--- config.mk ---
export PLATFORM = asap7
export DESIGN_NAME = mod997_mult_seq
export DESIGN_NICKNAME = d
export VERILOG_FILES = /design/src/rtl/mod997_pkg.sv /design/src/rtl/mod997_mult_seq_acc.sv /design/src/rtl/mod997_mult_seq.sv
export SDC_FILE = /design/constraint.sdc
export NUM_CORES = 1
export LEC_CHECK = 0
export BUFFER_PORTS_ARGS = -buffer_cell BUFx2_ASAP7_75t_R
export CORE_MARGIN = 2
export CORE_UTILIZATION = 40
export CORNER = BC
export CTS_BUF_LIST = BUFx2_ASAP7_75t_R
export DETAILED_ROUTE_END_ITERATION = 8
export GPL_ROUTABILITY_DRIVEN = 0
export PLACE_DENSITY_LB_ADDON = 0.12
export SETUP_SLACK_MARGIN = 50.0
export SYNTH_ARGS = -nofsm -noshare
export SYNTH_HDL_FRONTEND = slang
export SYNTH_HIERARCHICAL = 1
export SYNTH_MINIMUM_KEEP_SIZE = 0
export SYNTH_SLANG_ARGS = --single-unit
--- constraint.sdc ---
# times in ps, capacitances in fF
create_clock -name clk -period 370 [get_ports clk]
set_input_delay 37 -clock clk [delete_from_list [all_inputs] [get_ports clk]]
set_output_delay 37 -clock clk [all_outputs]
set_load 1 [all_outputs]
--- src/rtl/mod997_pkg.sv ---
// Shared mod-997 constants, controller state encoding and residue helpers
// used by the digit-serial multiplier and other mod-997 blocks.
package mod997_pkg;

    localparam int MOD     = 997;
    localparam int DIGIT_W = 3;
    localparam int NDIG    = 4;
    localparam int RES_W   = 10;

    typedef enum logic [1:0] {
        IDLE = 2'd0,
        RUN  = 2'd1,
        DONE = 2'd2
    } state_t;

    // Both inputs are < MOD, so a single conditional subtract is enough.
    function automatic logic [RES_W-1:0] mod_add(input logic [RES_W-1:0] a,
                                                 input logic [RES_W-1:0] b);
        logic [RES_W:0] s;
        s = {1'b0, a} + {1'b0, b};
        return (s >= (RES_W+1)'(MOD)) ? RES_W'(s - (RES_W+1)'(MOD)) : s[RES_W-1:0];
    endfunction

    // Radix-8 digit idx of a 10-bit operand; bits above bit 9 read as zero.
    function automatic logic [DIGIT_W-1:0] digit(input logic [RES_W-1:0] op,
                                                 input logic [1:0]       idx);
        logic [DIGIT_W*NDIG-1:0] ext;
        ext = (DIGIT_W*NDIG)'(op);
        return ext[idx*DIGIT_W +: DIGIT_W];
    endfunction

endpackage

--- src/rtl/mod997_mult_seq_acc.sv ---
// Mod-997 accumulator: adds one residue per enabled cycle, with a
// synchronous clear that takes priority over enable.
module mod997_acc
    import mod997_pkg::*;
(
    input  logic             clk,
    input  logic             rst,
    input  logic             clr,
    input  logic             en,
    input  logic [RES_W-1:0] z,
    output logic [RES_W-1:0] acc
);

    // NOTE: sequential state is written with <= only, so every register
    // samples pre-edge values and simulation matches the synthesized flops.
    always_ff @(posedge clk) begin
        if (rst) begin
            acc <= '0;
        end else if (clr) begin
            acc <= '0;
        end else if (en) begin
            acc <= mod_add(acc, z);
        end
    end

endmodule

--- src/rtl/mod997_mult_seq.sv ---
// Digit-serial mod-997 multiplier controller: walks the 16 radix-8 digit
// pairs through the external weight LUT bank and accumulates the residues.
module mod997_mult_seq
    import mod997_pkg::*;
#(
    parameter int REG_LUT = 0
) (
    input  logic               clk,
    input  logic               rst,
    input  logic               in_valid,
    output logic               in_ready,
    input  logic [RES_W-1:0]   in_a,
    input  logic [RES_W-1:0]   in_b,
    output logic [DIGIT_W-1:0] lut_x,
    output logic [DIGIT_W-1:0] lut_y,
    output logic [2:0]         lut_k,
    input  logic [RES_W-1:0]   lut_z,
    output logic               out_valid,
    input  logic               out_ready,
    output logic [RES_W-1:0]   out_z
);

    state_t           state;
    logic [RES_W-1:0] a_q;
    logic [RES_W-1:0] b_q;
    logic [3:0]       cnt;
    logic [3:0]       cnt_nxt;
    logic             drain;
    logic             addr_valid;
    logic             acc_clr;
    logic             pipe_valid;
    logic             pipe_last;
    logic [RES_W-1:0] z_q;
    logic             z_valid;
    logic             z_last;
    logic [RES_W-1:0] z_acc;
    logic [RES_W-1:0] acc;

    // NOTE: every always_comb output gets a value on every path, so no
    // latches are inferred.
    always_comb begin
        addr_valid = (state == RUN) && !drain;
        acc_clr    = (state == IDLE) && in_valid;
        cnt_nxt    = cnt + 4'd1;
        if (REG_LUT != 0) begin
            z_acc   = z_q;
            z_valid = pipe_valid;
            z_last  = pipe_last;
        end else begin
            z_acc   = lut_z;
            z_valid = addr_valid;
            z_last  = addr_valid && (cnt == 4'd15);
        end
    end

    // Optional retiming stage; it tracks which address each sample belongs to.
    always_ff @(posedge clk) begin
        if (rst) begin
            z_q        <= '0;
            pipe_valid <= 1'b0;
            pipe_last  <= 1'b0;
        end else begin
            z_q        <= lut_z;
            pipe_valid <= addr_valid;
            pipe_last  <= addr_valid && (cnt == 4'd15);
        end
    end

    always_ff @(posedge clk) begin
        if (rst) begin
            state     <= IDLE;
            in_ready  <= 1'b1;
            out_valid <= 1'b0;
            a_q       <= '0;
            b_q       <= '0;
            cnt       <= '0;
            drain     <= 1'b0;
            lut_x     <= '0;
            lut_y     <= '0;
            lut_k     <= '0;
        end else begin
            case (state)
                IDLE: begin
                    if (in_valid) begin
                        a_q      <= in_a;
                        b_q      <= in_b;
                        cnt      <= '0;
                        drain    <= 1'b0;
                        lut_x    <= in_a[DIGIT_W-1:0];
                        lut_y    <= in_b[DIGIT_W-1:0];
                        lut_k    <= '0;
                        in_ready <= 1'b0;
                        state    <= RUN;
                    end
                end
                RUN: begin
                    if (addr_valid) begin
                        cnt <= cnt_nxt;
                        if (cnt == 4'd15) begin
                            drain <= 1'b1;
                            lut_x <= '0;
                            lut_y <= '0;
                            lut_k <= '0;
                        end else begin
                            lut_x <= digit(a_q, cnt_nxt[3:2]);
                            lut_y <= digit(b_q, cnt_nxt[1:0]);
                            lut_k <= {1'b0, cnt_nxt[3:2]} + {1'b0, cnt_nxt[1:0]};
                        end
                    end
                    if (z_valid && z_last) begin
                        out_valid <= 1'b1;
                        state     <= DONE;
                    end
                end
                DONE: begin
                    if (out_ready) begin
                        out_valid <= 1'b0;
                        in_ready  <= 1'b1;
                        state     <= IDLE;
                    end
                end
                default: state <= IDLE;
            endcase
        end
    end

    mod997_acc u_acc (
        .clk (clk),
        .rst (rst),
        .clr (acc_clr),
        .en  (z_valid),
        .z   (z_acc),
        .acc (acc)
    );

    assign out_z = acc;

endmodule

==> results of run 1 <==
-- state kept, by name, indices dropped and copies added, names as in the netlist --
signal,flops
u_acc/acc,10
b_q,10
lut_y,3
in_ready,1
out_valid,1
lut_x,3
a_q,10
drain,1
lut_k,3
cnt,4
state,2
-- metrics by stage --
| stage | hold WS [ps] | cell area [sq um] | worst slack [ps] |
|---|---|---|---|
| floorplan | 35.1 | 48.0 | 58.5 |
| global placement | 36.4 | 52.9 | 57.4 |
| detailed placement | 36.4 | 52.9 | 54.4 |
| CTS | 10.1 | 53.5 | 53.8 |
| global route | 7.24 | 53.6 | 53.5 |
| finish | 10.4 | 53.6 | 62.8 |
-- path summary, 6_finish.rpt --
path | cells after the start | from | endpoint
worst max-delay path | 11 | u_acc/acc[0] | u_acc/acc[7]
worst min-delay path | 2 | in_b[6] | b_q[6]
worst max register to register | 11 | u_acc/acc[0] | u_acc/acc[7]
worst min register to register | 1 | out_valid | out_valid
-- area by class of cell --
cell class | count | area [sq um] | share of cell area (%)
Clock inverter | 3 | 0.233 | 0.435
Timing Repair Buffer | 58 | 4.29 | 8.00
Tap cell | 78 | 2.27 | 4.24
Clock buffer | 5 | 0.365 | 0.680
Inverter | 51 | 2.27 | 4.24
Sequential cell | 48 | 14.0 | 26.1
Multi-Input combinational cell | 263 | 30.2 | 56.3
-- power breakdown --
group | internal, W | switching (W)
Combinational | 0.0000884 | 0.0000895
Sequential | 0.000215 | 0.0000114
Clock | 0.0000234 | 0.0000692
-- per-layer routing --
layer  vias to the layer above  share of wire [%]
M7                           -                  0
M6                           0                  0
M5                           0                4.5
M4                          39                6.3
M3                         124                 45
M2                        1864                 44
M1                        1414                  -
-- logic make-up (layout without fill, tap and decap cells) --
kind of cell / after synthesis / after routing / synth area share (%)
and+or+nand+nor: 120 / 120 / 23.7
AOI/OAI and AO/OA: 115 / 115 / 30.0
buffers and inverters: 69 / 117 / 8.05
DFF: 48 / 48 / 29.2
xor gates and xnor gates: 22 / 22 / 7.38
adders and majority gates: 6 / 6 / 1.79
-- critical path, cell delays in order (launching register included) --
cell,delay [ps]
DFFHQNx2,50
INVx1,11
AND2x2,17
FAx1,20
MAJx2,29
AO21x1,17
AO22x1,24
XOR2x2,29
AND5x2,32
AO22x2,29
AND3x1,21
OA31x2,20
-- what timing repair did --
item | in CTS | in global routing
gates resized for setup | 0 | 1
hold buffers | 0 | 0
endpoints found under the hold margin | 0 | 0
setup endpoints to repair | 0 | 6
setup buffers | 0 | 1
-- Yosys cell counts --
| cell type | instances |
|---|---|
| AND2x2 | 17 |
| BUFx6f | 3 |
| AND4x1 | 4 |
| OAI21x1 | 7 |
| AO22x1 | 2 |
| OA31x2 | 6 |
| AND5x1 | 1 |
| AO31x2 | 1 |
| AO221x1 | 4 |
| OR2x2 | 10 |
| AOI21x1 | 10 |
| AO32x1 | 2 |
| INVx2 | 3 |
| INVx1 | 48 |
| AOI211x1 | 6 |
| AO22x2 | 2 |
| NOR2x1 | 13 |
| BUFx4f | 1 |
| NOR3x1 | 4 |
| XOR2x2 | 7 |
| OA21x2 | 21 |
| FAx1 | 1 |
| BUFx3 | 1 |
| BUFx2 | 13 |
| AND5x2 | 1 |
| AOI221x1 | 1 |
| OA211x2 | 33 |
| OR3x1 | 12 |
| MAJx2 | 5 |
| OR4x1 | 6 |
| DFFHQNx1 | 48 |
| AND3x1 | 13 |
| AO21x1 | 12 |
| OR3x2 | 3 |
| XNOR2x2 | 14 |
| XNOR2x1 | 1 |
| OA222x2 | 1 |
| NAND3x1 | 2 |
| AOI22x1 | 2 |
| OAI22x1 | 5 |
| NAND2x1 | 34 |
==> results.tsv, run 1 <==
stage	metric	value	unit
run_status	run_status	completed	
floorplanning	die-area	224	sq um
routing	wl_m3	439	um
sta	hold_violations	0	
routing	wl	985	um
cells_and_area	layout_common_cells	BUFx2, INVx1, DFFHQNx1	
placed_design	dpl.cell_count	497	
clocking	htreeDepth	2	
critical_path	crit_fanout	8	
synth	netlist_instances	380	
synth	synth_top_area_cell	DFFHQNx1	
floorplanning	start_util	42.0	%
routing	route.detailed.drc	0	
routing	wire_per_inst	1.95	um
grt	track_usage	5.25	%
floorplanning	row_count	39	
sta	period_share	83.0	%
routing	m4_length	62	um
sta	tightest_slew	118	ps
grt	grt_overflow	0	
grt	grt_use_m3	9.66	%
worst_hold_path	holdCritPathClass	in2reg	
routing	via_count	3441	
synth	synthTopCellsByArea	DFFHQNx1, OA211x2, NAND2x1	
sta	setup_viol	0	
clocking	cts.clk_slew.worst_paths	35	ps
job	max-cap-violations	0	
floorplanning	placeableCoreArea	114	sq um
synth	syn_avg_cell_area	0.126	sq um
floorplanning	die_w	15.0	um
cells_and_area	area_delta_synth_final	11.6	%
synth	synth-seq-cells	48	
critical_path	r2r_slack	63	ps
sta	finalSetupTns	0	ps
critical_path	path_class	reg2reg	
clocking	cts_max_path_buffers	2	
cells_and_area	fin_cells	506	
synth	yosysSeqAreaShare	29.2	%
routing	wl_m2	438	um
placed_design	hpwl	759	um
synth	ys_types	41	
critical_path	cp-start-kind	flop	
power_and_ir_drop	ir_drop	2.81	mV
grt	grt_pass1_wl	1600	um
cells_and_area	mostFrequentLayoutCell	BUFx2	
sta	clock_skew	4.15	ps
grt	grt_max_degree	45	
cells_and_area	fill_cells	675	
routing	drt_iter0_markers	32	
routing	ant_nets	0	
sta	min_period	307	ps
routing	routed_via_density	6.80	
cells_and_area	final_nets	462	
cells_and_area	antenna_cells	0	
clocking	cts_root_buf	BUFx2	
sta	maxSlewViolCount	0	
routing	first_pass_iters	5	
grt	grt_use_m2	12.5	%
critical_path	critical_path_required	405	ps
power_and_ir_drop	power	0.000497	W
clocking	numCtsBuffers	5	
floorplanning	boundaryPins	55	
cells_and_area	drive_gt1_share	44.6	%
sta	max_clock_freq	3260	MHz
power_and_ir_drop	leakage	33.3	nW
floorplanning	dieHeight	15.0	um
sta	rsz0062_at_grt	false	
synth	yosys.area.top_type_share	29.2	%
clocking	clock_latency	43	ps
synth	synth_area	48.0	sq um
sta	relSlewSlack	63.2	%
placed_design	port-buffer-count	54	
clocking	cts.sinks	48	
critical_path	cp_data_arrival_time	342	ps
synth	syn_nets	415	
synth	yosys_warnings	33	
critical_path	crit_path_end_kind	flop	
clocking	cts_tree	done	
cells_and_area	post-route-util	46.9	%
power_and_ir_drop	power.density	9270	mW/mm^2
grt	busiest_layer	M2	
grt	grt_util_m4	1.71	%
grt	first_global_vias	3242	
(Power assumes the default switching activity.)
==> run 2: changes to the inputs <==
- ABC_AREA: not set -> 1
- clock period: 370 -> 267 ps (I/O delays scaled with it)
==> run 2 against run 1 <==
Net effect: the run now ends with negative setup slack unresolved; critical path depth up 4; sequential share of layout area down 2.6 points; global-route usage about the same; count of clock-buffer cells in the layout unchanged; critical path type unchanged; largest cell class unchanged.
==> results.tsv, run 2 <==
stage	metric	value	unit
cells_and_area	layout_common_cells	BUFx2, INVx1, DFFHQNx1	
clocking	clock_latency	43	ps
clocking	cts_max_path_buffers	2	
synth	yosys.area.top_type_share	28.1	%
sta	min_period	271	ps
synth	netlist_top_cells_count	INVx1, DFFHQNx1, AOI21x1	
sta	clock_skew	4.31	ps
synth	syn_avg_cell_area	0.119	sq um
worst_hold_path	min-delay-start	in_a[0]	
grt	busiest_layer	M2	
floorplanning	boundaryPins	55	
grt	grt_use_m2	11.3	%
critical_path	cp-start-kind	flop	
cells_and_area	largestRegisters	a_q: 10 flops, b_q: 10 flops, u_acc/acc: 10 flops	
routing	drt_iter0_markers	37	
grt	first_global_vias	3390	
critical_path	crit_path_end_kind	flop	
grt	grt_util_m4	1.78	%
critical_path	cp_data_arrival_time	302	ps
synth	ys_types	35	
power_and_ir_drop	leakage	38.0	nW
clocking	numCtsBuffers	5	
synth	synth_top_area_cell	DFFHQNx1	
grt	grt_pass1_wl	1600	um
synth	synth.most_common_cell	INVx1	
routing	via_count	3550	
cells_and_area	drive_gt1_share	43.2	%
grt	grt_overflow	0	
cells_and_area	post-route-util	49.6	%
power_and_ir_drop	clkPwrFrac	17.3	%
worst_hold_path	hold-path-cell-count	4	
synth	yosysSeqAreaShare	28.1	%
sta	maxSlewViolCount	0	
floorplanning	die-area	230	sq um
power_and_ir_drop	ir_drop	3.41	mV
floorplanning	dieHeight	15.2	um
synth	syn_nets	452	
power_and_ir_drop	power	0.000729	W
grt	grt_max_degree	27	
sta	tightest_slew	131	ps
cells_and_area	final_nets	541	
worst_hold_path	hold_path_end	a_q[0]	
clocking	cts_root_buf	BUFx2	
grt	grt_use_m3	11.1	%
critical_path	worst-r2r-cell-count	15	
grt	track_usage	5.27	%
sta	period_share	101	%
routing	ant_nets	0	
synth	synth-seq-cells	48	
run_status	violations	negative setup slack	
clocking	cts.clk_slew.worst_paths	34	ps
power_and_ir_drop	power.internal	0.000468	W
cells_and_area	mostFrequentLayoutCell	BUFx2	
placed_design	hpwl	784	um
synth	netlist_instances	417	
critical_path	r2r_slack	-4	ps
routing	first_pass_iters	3	
sta	setup_viol	10	
floorplanning	placeableCoreArea	120	sq um
sta	max_clock_freq	3690	MHz
clocking	cts.sinks	48	
synth	synth-main-ff-cell	DFFHQNx1	
critical_path	r2r_end	u_acc/acc[9]	
critical_path	critical_path_required	298	ps
clocking	cts_tree	done	
job	max-cap-violations	0	
power_and_ir_drop	switching_share	35.7	%
synth	yosys_warnings	33	
routing	routed_via_density	6.05	
sta	finalSetupTns	-25.9	ps
cells_and_area	area_delta_synth_final	19.2	%
worst_hold_path	holdCritPathClass	in2reg	
critical_path	r2r-start	u_acc/acc[0]	
floorplanning	start_util	41.6	%
sta	rsz0062_at_grt	true	
placed_design	port-buffer-count	54	
routing	route.detailed.drc	0	
floorplanning	row_count	40	
critical_path	path_class	reg2reg	
cells_and_area	fill_cells	668	
synth	synth_area	49.8	sq um
critical_path	crit_fanout	5	
routing	wl	991	um
synth	synthTopCellsByArea	DFFHQNx1, AOI21x1, OA21x2	
floorplanning	die_w	15.2	um
cells_and_area	antenna_cells	0	
synth	async_flop_share	0	%
routing	wire_per_inst	1.69	um
power_and_ir_drop	power.density	12300	mW/mm^2
power_and_ir_drop	p_sw	0.000260	W
sta	hold_violations	0	
clocking	htreeDepth	2	
run_status	run_status	finished with violations	
sta	setup_slack	-4.00	ps
power_and_ir_drop	combPwrFrac	40.3	%
power_and_ir_drop	seqPwrFrac	42.4	%
sta	relSlewSlack	59.2	%
-- run 2: cell count changes after synthesis, sizes merged, moves of 9 or more --
cell / change
OA21: +16
OAI21: +17
OR2: -9
NOR2: +29
OA211: -25
INV: +28
AOI21: +31
OR3: -14
-- run 2: worst max-delay path by stage --
stage / from / endpoint / cells past startpoint
floorplan: u_acc/acc[0] / u_acc/acc[1] / 15
global placement: u_acc/acc[0] / u_acc/acc[0] / 14
detailed placement: u_acc/acc[0] / u_acc/acc[0] / 14
CTS: u_acc/acc[0] / u_acc/acc[9] / 15
global route: u_acc/acc[0] / u_acc/acc[2] / 15
finish: u_acc/acc[0] / u_acc/acc[9] / 15
-- run 2: power by group through the flow --
stage | registers, W | clock network [W] | logic [W]
after global placement | 0.000319 | 0 | 0.000278
final | 0.000309 | 0.000126 | 0.000294
after floorplan | 0.000317 | 0 | 0.000229
after detailed placement | 0.000319 | 0 | 0.000278
after global routing | 0.000310 | 0.000137 | 0.000308
after CTS | 0.000309 | 0.000129 | 0.000294
-- run 2: layer usage --
metal / wire length [um] / vias up
M7: 0 / -
M1: - / 1502
M3: 496 / 102
M5: 31 / 0
M2: 406 / 1917
M4: 57 / 29
M6: 0 / 0
-- run 2: cell families (layout without fill, tap and decap cells) --
kind of cell    count (synthesis)  count (layout)  synth area share [%]
buf+inv                        93             182                  10.2
flops                          48              48                  28.1
simple gates                  113             114                  22.4
compound gates                136             136                  30.5
fa+ha+maj                       2               2                 0.673
xor+xnor                       25              25                  8.11
-- run 2: final cells by class --
| class | instances | area (sq um) | area share [%] |
|---|---|---|---|
| clock buffer | 5 | 0.365 | 0.614 |
| clock inverter | 3 | 0.219 | 0.368 |
| inverter | 79 | 3.81 | 6.41 |
| multi-input combinational | 277 | 31.2 | 52.5 |
| sequential | 48 | 14.0 | 23.6 |
| tap | 80 | 2.33 | 3.93 |
| timing repair buffer | 95 | 7.46 | 12.6 |
-- run 2: critical path, cell delays in order, from the launching register on --
cell and delay, ps:
DFFHQNx1 49, INVx3 9, NAND2x2 9, INVx2 6, FAx1 39, AND2x2 24, NOR2x1 9, INVx2 10
NAND2x2 9, NOR2x2 9, AOI21x1 13, BUFx6f 19, NAND3x2 15, AND2x2 19, OAI21x1 9, AOI21x1 9
-- run 2: stage by stage --
step / std cells / instance area (sq um) / worst slack (ps) / hold slack, ps
after floorplan: 417 / 49.9 / -29.7 / 32.3
after global placement: 556 / 56.6 / -8.44 / 38.3
after detailed placement: 556 / 56.6 / -11.0 / 38.4
after CTS: 583 / 59.0 / -4.31 / 0.107
after global routing: 587 / 59.4 / -15.3 / 2.73
final: 587 / 59.4 / -4.00 / 5.37
-- run 2: timing repair --
action                                 4_1_cts  5_1_grt
hold buffers                                14        2
endpoints found under the hold margin       15        2
gates cloned                                 1        0
gates resized for setup                      5        0
setup endpoints to repair                   10       10
setup buffers                                4        2
pin swaps                                   13        2
==> run 3: changes to the inputs <==
- CORE_ASPECT_RATIO: not set -> 0.9
- SYNTH_HIERARCHICAL: 1 -> not set
- SYNTH_MINIMUM_KEEP_SIZE: 0 -> not set
==> run 3 against run 2 <==
Net effect: the flow still finishes with violations (negative setup slack); routed wire length down 5.3%; clock skew down 0.85 ps; first-iteration DRC count up 73%; worst setup slack worse by 9.7 ps; register-to-register slack worse by 9.7 ps; design area down 2.5%.
==> results.tsv, run 3 <==
stage	metric	value	unit
synth	netlist_instances	409	
critical_path	crit_fanout	5	
grt	track_usage	5.26	%
sta	max_clock_freq	3560	MHz
clocking	cts_root_buf	BUFx2	
floorplanning	boundaryPins	55	
critical_path	critical_path_required	297	ps
cells_and_area	drive_gt1_share	43.7	%
synth	yosys_warnings	1	
sta	rsz0062_at_grt	true	
synth	syn_avg_cell_area	0.115	sq um
clocking	cts.clk_slew.worst_paths	29	ps
synth	synth_top_area_cell	DFFHQNx1	
grt	grt_pass1_wl	1560	um
placed_design	port-buffer-count	54	
job	max-cap-violations	0	
synth	netlist_top_cells_count	INVx1, DFFHQNx1, NAND2x1	
synth	synthTopCellsByArea	DFFHQNx1, OA21x2, NAND2x1	
routing	routed_via_density	6.02	
grt	grt_overflow	0	
sta	tightest_slew	84.4	ps
sta	clock_skew	3.45	ps
grt	first_global_vias	3346	
run_status	run_status	finished with violations	
floorplanning	dieHeight	14.3	um
grt	grt_max_degree	29	
routing	wl_m2	421	um
sta	period_share	105	%
synth	async_flop_share	0	%
cells_and_area	post-route-util	50.9	%
synth	synth.most_common_cell	INVx1	
sta	relSlewSlack	73.6	%
routing	wl_m3	404	um
placed_design	dpl.cell_count	556	
synth	syn_nets	444	
synth	synth-seq-cells	48	
critical_path	slowest_stage	DFFHQNx1	
clocking	numCtsBuffers	5	
power_and_ir_drop	power.density	12500	mW/mm^2
critical_path	cp_data_arrival_time	311	ps
cells_and_area	mostFrequentLayoutCell	BUFx2	
placed_design	hpwl	755	um
routing	wire_per_inst	1.59	um
synth	yosys.area.top_type_share	29.6	%
cells_and_area	largestRegisters	a_q: 10 flops, b_q: 10 flops, u_acc.acc: 10 flops	
routing	via_count	3547	
power_and_ir_drop	ir_drop	2.75	mV
sta	min_period	281	ps
sta	setup_viol	10	
clocking	cts_tree	done	
synth	synth_area	47.2	sq um
clocking	cts.sinks	48	
worst_hold_path	holdCritPathClass	in2reg	
sta	maxSlewViolCount	0	
floorplanning	placeableCoreArea	114	sq um
cells_and_area	antenna_cells	0	
cells_and_area	area_delta_synth_final	22.6	%
run_status	violations	negative setup slack	
floorplanning	die_w	15.5	um
routing	first_pass_iters	4	
routing	m4_length	73	um
floorplanning	row_count	37	
cells_and_area	layout_common_cells	BUFx2, INVx1, DFFHQNx1	
power_and_ir_drop	power	0.000726	W
synth	ys_types	30	
sta	setup_slack	-13.7	ps
clocking	clock_latency	42	ps
critical_path	slowest_delay	45	ps
synth	yosysSeqAreaShare	29.6	%
sta	hold_violations	0	
routing	wl	938	um
cells_and_area	fin_cells	589	
critical_path	crit_path_end_kind	flop	
floorplanning	start_util	41.5	%
routing	drt_iter0_markers	64	
critical_path	path_cells	INVx2 -> NAND2x2 -> INVx2 -> FAx1 -> INVx1 -> NOR2x1 -> AOI21x1 -> AOI21x1 -> NAND2x2 -> NAND2x2 -> NOR2x2 -> NAND2x2 -> OAI21x1 -> BUFx3 -> AOI21x1 -> NAND2x1 -> AOI21x1	
routing	ant_nets	0	
clocking	htreeDepth	2	
synth	synth-main-ff-cell	DFFHQNx1	
power_and_ir_drop	leakage	37.3	nW
critical_path	path_class	reg2reg	
clocking	cts_max_path_buffers	2	
cells_and_area	final_nets	549	
floorplanning	die-area	221	sq um
critical_path	cp-start-kind	flop	
routing	route.detailed.drc	0	
run 3: worst max-delay path, delay by kind of cell, from the launching register on:
family                     cells  cell delay, ps
AOI/OAI and AO/OA              5              59
buffers and inverters          4              50
and+or+nand+nor                7              78
DFF                            1              45
adders and majority gates      1              35
run 3: final timing paths:
check	startpoint	to	slack, ps	cells past startpoint
hold reg to reg	in_ready	in_ready	36	1
hold / removal	in_a[3]	a_q[3]	3	2
setup / recovery	u_acc.acc[0]	u_acc.acc[5]	-14	17
setup reg to reg	u_acc.acc[0]	u_acc.acc[5]	-14	17
run 3: metrics by stage:
stage	instance area, sq um	setup TNS, ps	hold slack, ps	setup WS, ps
2_1_floorplan	47.3	-537	32.3	-58.6
3_3_place_gp	55.1	-65.9	35.1	-10.2
3_5_place_dp	55.1	-108	35.3	-16.1
4_1_cts	56.8	-128	1.39	-16.8
5_1_grt	57.9	-263	0.118	-29.3
6_report	57.9	-106	2.82	-13.7
run 3: final cells by class:
class                      instances  area, sq um
sequential                        48         14.0
inverter                          83         3.85
timing repair buffer             110         8.62
tap                               74         2.16
multi-input combinational        266         28.7
clock inverter                     1       0.0583
clock buffer                       7        0.510
fill                             655         55.9
run 3: cells by family (layout without fill, tap and decap cells):
logic type	Yosys count	in the layout	synth area share, %
XOR/XNOR	18	18	6.11
AO/OA/AOI/OAI	137	137	32.0
buffers and inverters	95	201	10.1
flip-flops	48	48	29.6
adder cells (fa/ha/maj)	4	4	1.27
AND/OR/NAND/NOR	107	107	20.9
run 3: power by group:
part / switching (W) / leakage [nW] / internal, W / total (W)
Sequential: 0.0000140 / 7.76 / 0.000296 / 0.000310
Clock: 0.0000847 / 0.337 / 0.0000363 / 0.000121
Combinational: 0.000148 / 29.2 / 0.000147 / 0.000295
Total: 0.000247 / 37.3 / 0.000479 / 0.000726
run 3: routing by layer:
layer	global-route usage [%]	part of all wire, %	vias to the layer above
M5	1.69	4.1	0
M3	9.13	43	138
M2	13.1	45	1845
M4	1.83	7.8	41
M1	-	-	1523
M7	0	0	-
M6	0	0	0
run 3: what timing repair did:
item | 4_1_cts | 5_1_grt
resized for setup | 0 | 5
hold buffers | 12 | 3
pin swaps | 14 | 13
setup buffers | 3 | 7
setup endpoints to repair | 13 | 13
endpoints found under the hold margin | 12 | 3
